==> src/rtl/elevator_pkg.sv <==
// elevator_pkg: floor codes, scheduler state encoding and default timing
// shared by the elevator call scheduler and its target selector.
package elevator_pkg;
  localparam int N_FLOORS = 3;
  localparam int DEF_DOOR_CYCLES = 8;
  localparam logic [1:0] FLOOR1 = 2'b00;
  localparam logic [1:0] FLOOR2 = 2'b01;
  localparam logic [1:0] FLOOR3 = 2'b10;
  localparam logic [1:0] FLOOR_NONE = 2'b11;
  typedef enum logic [1:0] {IDLE, CLOSE, MOVE, OPEN} state_e;
  function automatic logic [N_FLOORS-1:0] floor_bit(input logic [1:0] f);
    return (f == FLOOR_NONE) ? '0 : N_FLOORS'(1) << f;
  endfunction
endpackage

==> src/rtl/scan_target_sel.sv <==
// scan_target_sel: combinational SCAN choice of the next floor to serve
// from the pending calls, the car position and the current direction.
module scan_target_sel
  import elevator_pkg::*;
(
  input  logic [N_FLOORS-1:0] pending,
  input  logic [1:0]          cur_floor,
  input  logic                dir_up,
  output logic [1:0]          next_target,
  output logic                next_dir,
  output logic                valid
);
  logic [N_FLOORS-1:0] above, below;
  logic up_v, dn_v, go_up;
  always_comb begin
    above = N_FLOORS'(6) << cur_floor;
    below = ~above & ~floor_bit(cur_floor);
    up_v = |(pending & above);
    dn_v = |(pending & below);
    go_up = dir_up ? up_v : (up_v && !dn_v);
    valid = (cur_floor != FLOOR_NONE) && (up_v || dn_v);
    next_dir = go_up || (!dn_v && dir_up);
    next_target = go_up ? ((cur_floor == FLOOR1 && pending[1]) ? FLOOR2 : FLOOR3)
                        : ((cur_floor == FLOOR3 && pending[1]) ? FLOOR2 : FLOOR1);
  end
endmodule

==> src/rtl/elevator_call_scheduler.sv <==
// elevator_call_scheduler: latches floor calls, picks the next floor (SCAN) and
// sequences door/car for a 3-floor car. Optional MOVE watchdog: SCHED_WATCHDOG_EN.
module elevator_call_scheduler
  import elevator_pkg::*;
#(
  parameter int DOOR_CYCLES = DEF_DOOR_CYCLES,
  parameter int CNT_W = 4
`ifdef SCHED_WATCHDOG_EN
  , parameter int MOVE_TIMEOUT = 15
`endif
) (
  input  logic                clk,
  input  logic                rst,
  input  logic [N_FLOORS-1:0] call_in,
  input  logic [1:0]          cur_floor,
  output logic [1:0]          target,
  output logic                door_closed,
  output logic                dir_up,
  output logic [N_FLOORS-1:0] pending,
  output logic                busy,
  output logic                fault
);
  localparam logic [CNT_W-1:0] DOOR_LD = CNT_W'(DOOR_CYCLES);
  localparam logic [CNT_W-1:0] ONE = CNT_W'(1);
  state_e state_q, state_d;
  logic [N_FLOORS-1:0] pend_q, pend_d, clr;
  logic [1:0] tgt_q, tgt_d, sel_t;
  logic [CNT_W-1:0] cnt_q, cnt_d;
  logic dir_q, dir_d, door_q, busy_q, sel_dir, sel_v, cur_ok, hold;
  assign cur_ok = cur_floor != FLOOR_NONE;
  scan_target_sel u_sel (
    .pending    (pend_q),
    .cur_floor  (cur_floor),
    .dir_up     (dir_q),
    .next_target(sel_t),
    .next_dir   (sel_dir),
    .valid      (sel_v)
  );
`ifdef SCHED_WATCHDOG_EN
  localparam logic [CNT_W-1:0] TIMEOUT = CNT_W'(MOVE_TIMEOUT);
  logic fault_q, fault_d;
  assign hold = fault_q;
  assign fault = fault_q;
  always_ff @(posedge clk or negedge rst)
    if (!rst) fault_q <= 1'b0;
    else fault_q <= fault_d;
`else
  assign hold = 1'b0;
  assign fault = 1'b0;
`endif
  always_comb begin
    state_d = state_q;
    tgt_d = tgt_q;
    dir_d = dir_q;
    cnt_d = cnt_q;
    clr = '0;
`ifdef SCHED_WATCHDOG_EN
    fault_d = fault_q;
`endif
    case (state_q)
      IDLE: if (!hold && cur_ok && |pend_q) begin
        if (|(pend_q & floor_bit(cur_floor))) begin
          state_d = OPEN;
          tgt_d = cur_floor;
          cnt_d = DOOR_LD;
          clr = floor_bit(cur_floor);
        end else if (sel_v) begin
          state_d = CLOSE;
          tgt_d = sel_t;
          dir_d = sel_dir;
          cnt_d = DOOR_LD;
        end
      end
      CLOSE: begin
        cnt_d = cnt_q - ONE;
        if (cnt_q <= ONE) state_d = MOVE;
      end
      MOVE: if (cur_floor == tgt_q) begin
        state_d = OPEN;
        cnt_d = DOOR_LD;
        clr = floor_bit(tgt_q);
      end else begin
        // the middle floor is the only one that can lie between car and target
        if (cur_ok && pend_q[1] && ((cur_floor == FLOOR1 && tgt_q == FLOOR3) ||
            (cur_floor == FLOOR3 && tgt_q == FLOOR1))) tgt_d = FLOOR2;
`ifdef SCHED_WATCHDOG_EN
        if (cnt_q == TIMEOUT) begin
          fault_d = 1'b1;
          state_d = IDLE;
          cnt_d = '0;
        end else cnt_d = cnt_q + ONE;
`endif
      end
      OPEN: if (|(call_in & floor_bit(tgt_q))) begin
        cnt_d = DOOR_LD;
        clr = floor_bit(tgt_q);
      end else begin
        cnt_d = cnt_q - ONE;
        if (cnt_q <= ONE) state_d = IDLE;
      end
    endcase
    pend_d = (pend_q | call_in) & ~clr;
`ifdef SCHED_WATCHDOG_EN
    if (fault_d) pend_d = '0;
`endif
  end
  always_ff @(posedge clk or negedge rst)
    if (!rst) begin
      state_q <= IDLE;
      pend_q <= '0;
      tgt_q <= FLOOR1;
      dir_q <= 1'b1;
      cnt_q <= '0;
      door_q <= 1'b0;
      busy_q <= 1'b0;
    end else begin
      state_q <= state_d;
      pend_q <= pend_d;
      tgt_q <= tgt_d;
      dir_q <= dir_d;
      cnt_q <= cnt_d;
      door_q <= state_d == MOVE;
      busy_q <= state_d != IDLE;
    end
  assign target = tgt_q;
  assign door_closed = door_q;
  assign dir_up = dir_q;
  assign pending = pend_q;
  assign busy = busy_q;
endmodule

==> config.mk <==
export PLATFORM = asap7
export DESIGN_NAME = elevator_call_scheduler
export DESIGN_NICKNAME = d
export VERILOG_FILES = /design/src/rtl/elevator_pkg.sv /design/src/rtl/scan_target_sel.sv /design/src/rtl/elevator_call_scheduler.sv
export SDC_FILE = /design/constraint.sdc
export NUM_CORES = 1
export LEC_CHECK = 0
export ABC_CLOCK_PERIOD_IN_PS = 280
export BUFFER_PORTS_ARGS = -buffer_cell BUFx2_ASAP7_75t_R
export CORE_MARGIN = 1
export CORE_UTILIZATION = 30
export CORNER = BC
export CTS_BUF_LIST = BUFx16f_ASAP7_75t_R
export CTS_CLUSTER_SIZE = 16
export DETAILED_ROUTE_END_ITERATION = 10
export GPL_ROUTABILITY_DRIVEN = 1
export PLACE_DENSITY_LB_ADDON = 0.05
export SETUP_SLACK_MARGIN = 2.0
export SLEW_MARGIN = 20
export SYNTH_ARGS = -nofsm -noshare
export SYNTH_HDL_FRONTEND = slang
export SYNTH_SLANG_ARGS = --single-unit
==> constraint.sdc <==
# times in ps, capacitances in fF
create_clock -name clk -period 280 [get_ports clk]
set_input_delay 42 -clock clk [delete_from_list [all_inputs] [get_ports clk]]
set_output_delay 42 -clock clk [all_outputs]
set_load 10 [all_outputs]
==> results of run 1 <==
-- cell families (layout without fill, tap and decap cells) --
group	count (synthesis)	after routing
simple gates	31	31
xor+xnor	2	2
flops	14	14
buf+inv	24	37
other cells	2	15
compound gates	38	38
-- state kept, by name (all words and copies together), names as in the netlist --
name	cells
cnt_q	4
pending	3
state_q	2
target	2
busy	1
dir_up	1
door_closed	1
-- power breakdown --
part	total (µW)	switching, µW	leakage, µW	internal [µW]
Combinational	316	174	0.00691	142
Sequential	170	50.1	0.00171	120
Clock	136	37.1	0.00101	98.7
-- synth_stat cells --
| master | instances |
|---|---|
| AO32x1 | 2 |
| AND2x2 | 6 |
| INVx1 | 17 |
| NAND2x1 | 4 |
| AO221x1 | 1 |
| NOR2x1 | 6 |
| AND5x1 | 1 |
| OA222x2 | 2 |
| AOI21x1 | 3 |
| AOI22x1 | 1 |
| TIEHIx1 | 1 |
| XNOR2x2 | 2 |
| AND4x2 | 1 |
| BUFx2 | 4 |
| AOI221x1 | 1 |
| OA211x2 | 7 |
| INVx3 | 1 |
| INVx2 | 1 |
| BUFx6f | 1 |
| OA31x2 | 1 |
| OR4x1 | 3 |
| AO21x1 | 9 |
| TIELOx1 | 1 |
| OR2x2 | 4 |
| OR3x1 | 2 |
| DFFASRHQNx1 | 14 |
| OA22x2 | 1 |
| AO22x1 | 1 |
| AND4x1 | 1 |
| AND3x1 | 1 |
| OR3x2 | 2 |
| OA21x2 | 9 |
-- path summary, 6_finish.rpt --
path | cells after the start | slack, ps | startpoint | endpoint
min reg2reg | 1 | 51 | cnt_q[3] | cnt_q[3]
max reg2reg | 5 | 87 | state_q[1] | pending[1]
max in group asynchronous | 1 | 235 | rst | dir_up
min in group clk | 2 | 31 | call_in[0] | pending[0]
max | 5 | 87 | state_q[1] | pending[1]
min | 1 | 19 | rst | pending[0]
-- final cells by class --
type / instances / area, µm² / area share, %
tap: 50 / 1.458 / 8.117
inverter: 19 / 0.8748 / 4.870
timing repair buffer: 14 / 1.021 / 5.682
multi-input combinational: 71 / 7.625 / 42.45
sequential: 14 / 5.307 / 29.55
tie: 15 / 0.6561 / 3.653
clock inverter: 1 / 0.05832 / 0.3247
clock buffer: 3 / 0.9623 / 5.357
-- layer usage --
metal	vias up	part of all wire [%]	GRT usage (%)
M7	-	0	0
M6	0	0	0
M5	0	4.0	2.582
M4	13	5.0	1.469
M3	45	46	9.375
M2	636	45	12.23
M1	424	-	-
-- critical path, cell delays in order, from the launching register on --
cell         delay [ps]
DFFASRHQNx1          58
INVx1                31
NAND2x1              12
OA211x2              32
OR4x1                27
OA211x2              27
-- metrics by stage --
step | setup slack [ps] | area [µm²] | utilization (%) | cells | hold slack [ps]
after floorplan | 75.70 | 14.90 | - | 124 | 16.21
after global placement | 90.47 | 16.94 | 36.60 | 183 | 47.68
after detailed placement | 89.10 | 16.94 | 36.60 | 183 | 47.66
after CTS | 86.66 | 17.96 | 38.80 | 187 | 19.30
after global routing | 80.58 | 17.96 | 38.80 | 187 | 19.11
final | 86.63 | 17.96 | 38.80 | 187 | 18.81
==> results.yml, run 1 <==
synthesis:
  synth_comb_area_leader: "compound AO/OA/AOI/OAI gates"
  netlist_area_um2: 14.33
  syn_inst: 111
  synthXorXnorAreaFrac_pct: 2.238
  synth_compound_area_share_pct: 31.03
  syn_area_per_cell_um2: 0.1291
  synth_area_leaders: "DFFASRHQNx1, OA21x2, OA211x2"
  ys_ff_latch: 14
  synthAdderAreaFrac_pct: 0
  synth_top_area_share_pct: 37.03
  synth_seq_area_share_pct: 37.03
  synth_top_cell_by_area: "DFFASRHQNx1"
  yosys_warnings: 1
  synthSimpleGateAreaFrac_pct: 19.94
  synth_cell_types: 32
power:
  p_leak_uw: 0.009632
  powerDensity_nw_per_um2: 34610
  vdd.ir_drop.worst_v: 0.005217
  power_uw: 621.6
critical_path:
  start_kind: "register"
  crit_type: "reg -> reg"
  crit_required_ps: 304
  critPathCaptureType: "register"
  crit_arrival_ps: 217
  critPathMaxFanout: 8
route:
  drtPass1Iterations: 2
  vias: 1118
  m3_length_um: 147
  avgViaCountPerCell: 5.979
  wl_m4_um: 16
  wirelength_m2_um: 145
  drtAntennaViolNets: 0
  avgRoutedWirePerCell_um: 1.727
  initialDrtViolationCount: 40
  totalWireLength_um: 323
  post-route-drc-count: 0
cts:
  clock-sinks: 14
  postCtsHoldBufs: 0
  cts_resized: 0
  cts-root-buf: "BUFx16f"
  cts_buffers: 3
  clock_path_buffers: 2
  cts_tree: "built"
  clock_latency_ps: 29
  clk_pin_slew_ps: 8
  cts_setup_buffers: 0
  h-tree-depth: 1
cells_and_area:
  fillers: 257
  drive_gt1_share_pct: 40.15
  finish.net_count: 145
  area_growth_pct: 25.33
  layout_common_cells: "INVx1, DFFASRHQNx1, TIEHIx1, BUFx2"
  mostFrequentLayoutCell: "INVx1"
  n_antenna_cell: 0
timing:
  slew_headroom_pct: 83.21
  fin_crit_ps: 193.4
  fmax_mhz: 5171
  fin_tns_setup_ps: 0
  setup_viol: 0
  tightest_slew_ps: 53.72
  min_period_over_period_pct: 69.06
  slew_violations: 0
  rsz0062_at_grt: "false"
  hold_violations: 0
  finClkSkew_ps: 1.642
floorplan:
  die_area_um2: 79.41
  core_area_um2: 46.29
  die_h_um: 8.911
  placementRows: 25
  ios: 16
  die_x_um: 8.911
  initial_core_util_pct: 30.96
min_path:
  hold_path.class: "in -> async"
global_route:
  track_usage_pct: 5.233
  grt_pass1_vias: 1032
  grt_max_degree: 15
  grt_first_pass_wirelength_um: 499
  grt_overflow: 0
job:
  drv_cap: 0
run_status:
  status: "finished, final reports clean"
placement:
  port_buffers: 14
  globalplace.congestion: 0.5092
  dp_hpwl_um: 241.5
(Power assumes the default switching activity.)
==> inputs of run 2 (changes only) <==
- ABC_AREA: not set -> 1
- ABC_CLOCK_PERIOD_IN_PS: 280 -> 171
- clock period: 280 -> 171 ps (I/O delays scaled with it)
==> results.yml, run 2 <==
timing:
  fin_crit_ps: 170.1
  finClkSkew_ps: 1.631
  rsz0062_at_grt: "true"
  whs_ps: 1.711
  hold_violations: 0
  fmax_mhz: 5880
  min_period_over_period_pct: 99.46
  setup_slack_ps: 0.9264
  tightest_slew_ps: 48.67
  setup_viol: 0
  slew_violations: 0
  slew_headroom_pct: 84.79
synthesis:
  yosys_warnings: 1
  netlist_area_um2: 17.90
  synth_top_cell_by_area: "DFFASRHQNx1"
  synth_top_area_share_pct: 29.64
  synthArstFlopShare_pct: 100.0
  syn_area_per_cell_um2: 0.1356
  synth_cell_types: 28
  synth_ff_type: "DFFASRHQNx1"
  synth_seq_area_share_pct: 29.64
  netlist_top_cells_count: "INVx1, NAND2x1, AOI21x1, DFFASRHQNx1, NOR2x1"
  syn_inst: 132
  synth_area_leaders: "DFFASRHQNx1, AOI21x1, NAND3x1"
  ys_ff_latch: 14
floorplan:
  ios: 16
  initial_core_util_pct: 30.88
  die_area_um2: 94.58
  placementRows: 28
  core_area_um2: 57.97
  die_h_um: 9.725
  die_x_um: 9.725
route:
  drtPass1Iterations: 2
  post-route-drc-count: 0
  initialDrtViolationCount: 2
  totalWireLength_um: 339
  avgViaCountPerCell: 5.182
  vias: 1223
  avgRoutedWirePerCell_um: 1.436
  drtAntennaViolNets: 0
cts:
  clk_pin_slew_ps: 8
  h-tree-depth: 1
  cts_buffers: 3
  cts-root-buf: "BUFx16f"
  cts_tree: "built"
  clock_latency_ps: 29
  clock_path_buffers: 2
  clock-sinks: 14
  postCtsHoldBufs: 0
cells_and_area:
  drive_gt1_share_pct: 36.67
  fin_cells: 236
  area_growth_pct: 32.25
  final_util_pct: 40.85
  finish.net_count: 188
  largest-register: "cnt_q"
  layout_common_cells: "BUFx3, INVx1, NAND2x1"
  n_antenna_cell: 0
  fillers: 321
  largest_reg_flops: 4
  mostFrequentLayoutCell: "BUFx3"
critical_path:
  r2r-start: "target[0]"
  rrSetupSlack_ps: 0.9
  critPathMaxFanout: 6
  critPathCaptureType: "register"
  crit_arrival_ps: 184
  start_kind: "register"
  reg2regPathDepth: 6
  crit_type: "reg -> reg"
  timing.rr.end: "cnt_q[0]"
  crit_required_ps: 185
placement:
  port_buffers: 14
  globalplace.congestion: 0.5147
  dp_hpwl_um: 283.5
  dp.cells: 225
  dp_slack_ps: -0.7414
global_route:
  track_usage_pct: 4.734
  grt_overflow: 0
  grt_max_degree: 15
  grt_first_pass_wirelength_um: 560
  grt_pass1_vias: 1150
power:
  p_leak_uw: 0.01380
  powerDensity_nw_per_um2: 52390
  vdd.ir_drop.worst_v: 0.006906
job:
  drv_cap: 0
run_status:
  status: "finished, final reports clean"
min_path:
  hold_path.class: "in -> async"
==> run 2: repair_timing <==
action,4_1_cts,5_1_grt
pin swaps,2,9
setup buffers,4,3
gates resized for setup,2,4
setup endpoints to repair,3,7
==> run 2: cell type report <==
cell class              count  area (µm²)  share of cell area [%]
well taps                  56       1.633                   6.897
multi-input cells          86       10.54                   44.52
clock buffers               3      0.9623                   4.064
repair buffers             38       3.310                   13.98
inverters                  23       1.210                   5.111
clock inverters             1     0.05832                  0.2463
flip-flops and latches     14       5.307                   22.41
tie cells                  15      0.6561                   2.771
==> run 2: routing by layer <==
layer / part of all wire [%] / global-route usage, % / up-vias / wire [µm]
M1: - / - / 488 / -
M2: 45 / 11.62 / 667 / 152
M4: 8.0 / 1.645 / 13 / 27
M7: 0 / 0 / - / 0
M6: 0 / 0 / 0 / 0
M5: 3.8 / 1.935 / 0 / 13
M3: 43 / 8.058 / 55 / 146
==> run 2: worst max-delay path by stage <==
stage	to	slack, ps	startpoint	cells past startpoint
after global routing	busy	-5	target[1]	8
after detailed placement	cnt_q[3]	-0.7	state_q[0]	7
final	cnt_q[0]	0.9	target[0]	6
after CTS	cnt_q[0]	2	target[0]	6
after floorplan	busy	-0.9	pending[1]	6
after global placement	busy	1	target[0]	6
==> run 2: where the power goes <==
group	internal (µW)	total [µW]	switching, µW
Sequential	194	242	48.9
Combinational	308	777	469
Clock	162	221	59.4
==> run 2: metrics by stage <==
stage,TNS (ps),power (µW),area (µm²)
floorplan,-0.9399,851.9,18.50
global placement,0,976.5,21.77
detailed placement,-1.239,973.0,21.77
CTS,0,1220,23.21
global route,-15.26,1286,23.68
finish,0,1240,23.68
==> run 2: logic make-up after synthesis <==
kind of cell,synth area share (%)
other,0.4886
flip-flops,29.64
buffers and inverters,12.05
AND/OR/NAND/NOR,32.17
XOR/XNOR,5.537
AO/OA/AOI/OAI,20.11
==> run 2: critical path, cell delays in order, from the launching register on <==
cell,delay (ps)
DFFASRHQNx1,43
BUFx6f,20
XOR2x1,20
AOI21x1,19
AOI21x1,23
BUFx3,20
OAI21x1,8
==> inputs of run 3 (changes only) <==
- CORE_MARGIN: 1 -> 0.75
- SYNTH_HIERARCHICAL: not set -> 1
- SYNTH_MINIMUM_KEEP_SIZE: not set -> 0
==> results.yml, run 3 <==
timing:
  rsz0062_at_grt: "true"
  fmax_mhz: 4901
  min_period_over_period_pct: 119.3
  setup_viol: 11
  slew_violations: 0
  fin_crit_ps: 204.0
  finClkSkew_ps: 1.005
  tightest_slew_ps: 49.73
  hold_violations: 0
  setup_slack_ps: -33.03
  slew_headroom_pct: 84.46
critical_path:
  crit_type: "reg -> reg"
  critPathMostFrequentCell: "AND3x2"
  crit_family: "simple AND/OR/NAND/NOR gates"
  crit_required_ps: 184
  crit_arrival_ps: 217
  slowest_delay_ps: 47
  crit_chain: "INVx3 > AOI21x1 > NOR2x2 > INVx2 > AO21x1 > NAND2x1 > INVx1 > AND3x2 > AND3x2 > OR2x2 > OAI21x1"
  critPathCaptureType: "register"
  cp_num_buf_inv: 3
  critPathMaxFanout: 3
  cp-startpoint: "pending[1]"
  cp_slowest_cell: "DFFASRHQNx1"
  start_kind: "register"
  r2r-start: "pending[1]"
floorplan:
  die_x_um: 9.859
  initial_core_util_pct: 31.13
  die_h_um: 9.859
  placementRows: 30
  ios: 16
  die_area_um2: 97.20
  core_area_um2: 67.36
min_path:
  hold_path.class: "in -> async"
cells_and_area:
  multi_input_area_um2: 13.11
  largest_reg_flops: 4
  area_growth_pct: 38.11
  largest-register: "cnt_q"
  finish.net_count: 238
  mostFrequentLayoutCell: "BUFx3"
  ff_latch_area_um2: 5.307
  n_antenna_cell: 0
  final_area_um2: 28.96
  drive_gt1_share_pct: 49.78
  layout_common_cells: "BUFx3, NAND2x1, OAI21x1, DFFASRHQNx1, TIEHIx1"
  fillers: 362
route:
  drtPass1Iterations: 2
  vias: 1539
  post-route-drc-count: 0
  initialDrtViolationCount: 6
  drtAntennaViolNets: 0
  avgRoutedWirePerCell_um: 1.415
  totalWireLength_um: 409
  avgViaCountPerCell: 5.325
synthesis:
  netlist_top_cells_count: "DFFASRHQNx1, INVx1, NAND2x1, OAI21x1"
  yosys_warnings: 33
  syn_area_per_cell_um2: 0.1310
  synth_ff_type: "DFFASRHQNx1"
  synthArstFlopShare_pct: 100.0
  syn_inst: 160
  netlist_area_um2: 20.97
  synth_seq_area_share_pct: 25.31
  synth_top_area_share_pct: 25.31
  synth_cell_types: 38
  synth_area_leaders: "DFFASRHQNx1, OAI21x1, NOR2x2"
  synth_top_cell_by_area: "DFFASRHQNx1"
  ys_ff_latch: 14
placement:
  globalplace.congestion: 0.5627
  dp_slack_ps: -40.35
  dpl_cell_area_um2: 26.90
  port_buffers: 14
  dp_hpwl_um: 352.2
cts:
  clk_pin_slew_ps: 7
  cts-root-buf: "BUFx16f"
  clock-sinks: 14
  cts_buffers: 3
  clock_path_buffers: 2
  cts_tree: "built"
  clock_latency_ps: 28
  h-tree-depth: 1
  postCtsHoldBufs: 0
power:
  p_int_uw: 754.1
  vdd.ir_drop.worst_v: 0.008145
  p_leak_uw: 0.01834
  pwr-share-clk_pct: 15.2
  powerDensity_nw_per_um2: 48300
  pwr-share-seq_pct: 17.3
  comb_power_share_pct: 67.5
  sw_frac_of_total_pct: 46.08
  power.switching_uw: 644.4
global_route:
  grt_pass1_vias: 1531
  grt_max_degree: 15
  track_usage_pct: 5.662
  grt_first_pass_wirelength_um: 706
  grt_overflow: 0
run_status:
  violations: "setup timing"
  status: "finished with violations"
job:
  drv_cap: 0
run 3: cell types whose count changed after synthesis, moves of 3 or more:
cell / delta
NAND2x2: +8
NOR2x2: +8
INVx2: +7
AO21x1: +6
OAI21x1: +5
AOI21x1: -4
OAI22x1: -4
NAND3x1: -3
run 3: path summary, 6_finish.rpt:
path,endpoint,slack (ps),cells after the start
max in group asynchronous,dir_up,139,1
max reg2reg,target[0],-33,11
min reg2reg,cnt_q[3],44,1
min,state_q[1],2,1
max,target[0],-33,11
min in group clk,pending[2],18,3
run 3: what timing repair did:
| item | 4_1_cts | 5_1_grt |
|---|---|---|
| gates cloned | 0 | 0 |
| pin swaps | 13 | 11 |
| setup buffers | 7 | 3 |
| resized for setup | 6 | 2 |
| endpoints found under the setup margin | 11 | 11 |
run 3: power groups by stage:
stage	Clock (µW)	Combinational, µW	Sequential, µW
6_report	213	944	242
2_1_floorplan	0	701	240
3_3_place_gp	0	897	244
5_1_grt	219	986	246
4_1_cts	214	941	243
3_5_place_dp	0	899	244
run 3: area by class of cell:
class | instances | share of cell area, %
Tie cell | 15 | 2.266
Timing Repair Buffer | 60 | 18.88
Clock buffer | 3 | 3.323
Inverter | 29 | 5.891
Multi-Input combinational cell | 108 | 45.27
Sequential cell | 14 | 18.33
Tap cell | 60 | 6.042
run 3: stage by stage:
step                      std cells  total power [µW]  TNS (ps)  util, %  hold slack (ps)
final                           289              1398    -226.5    42.99            1.820
after detailed placement        277              1143    -257.5    39.94            30.84
after floorplan                 173             940.7    -479.4        -          -0.1417
after global placement          277              1141    -231.9    39.94            30.91
after global routing            289              1451    -315.8    42.99            2.902
after CTS                       287              1398    -238.7    42.55            2.219
run 3: cells by family (layout without fill, tap and decap cells):
group	after synthesis	after routing	share of synthesized area (%)
AOI/OAI and AO/OA	40	40	22.60
xor gates and xnor gates	4	4	3.129
buffers and inverters	36	92	12.38
DFF	14	14	25.31
other	2	15	0.4172
and+or+nand+nor	64	64	36.16
run 3: layer usage:
metal  GRT usage, %  vias up  wire length, µm
M1                -      627                -
M2            13.23      866              180
M3            11.41       35              202
M4            1.208       11               16
M5            1.480        0               10
M6                0        0                0
M7                0        -                0
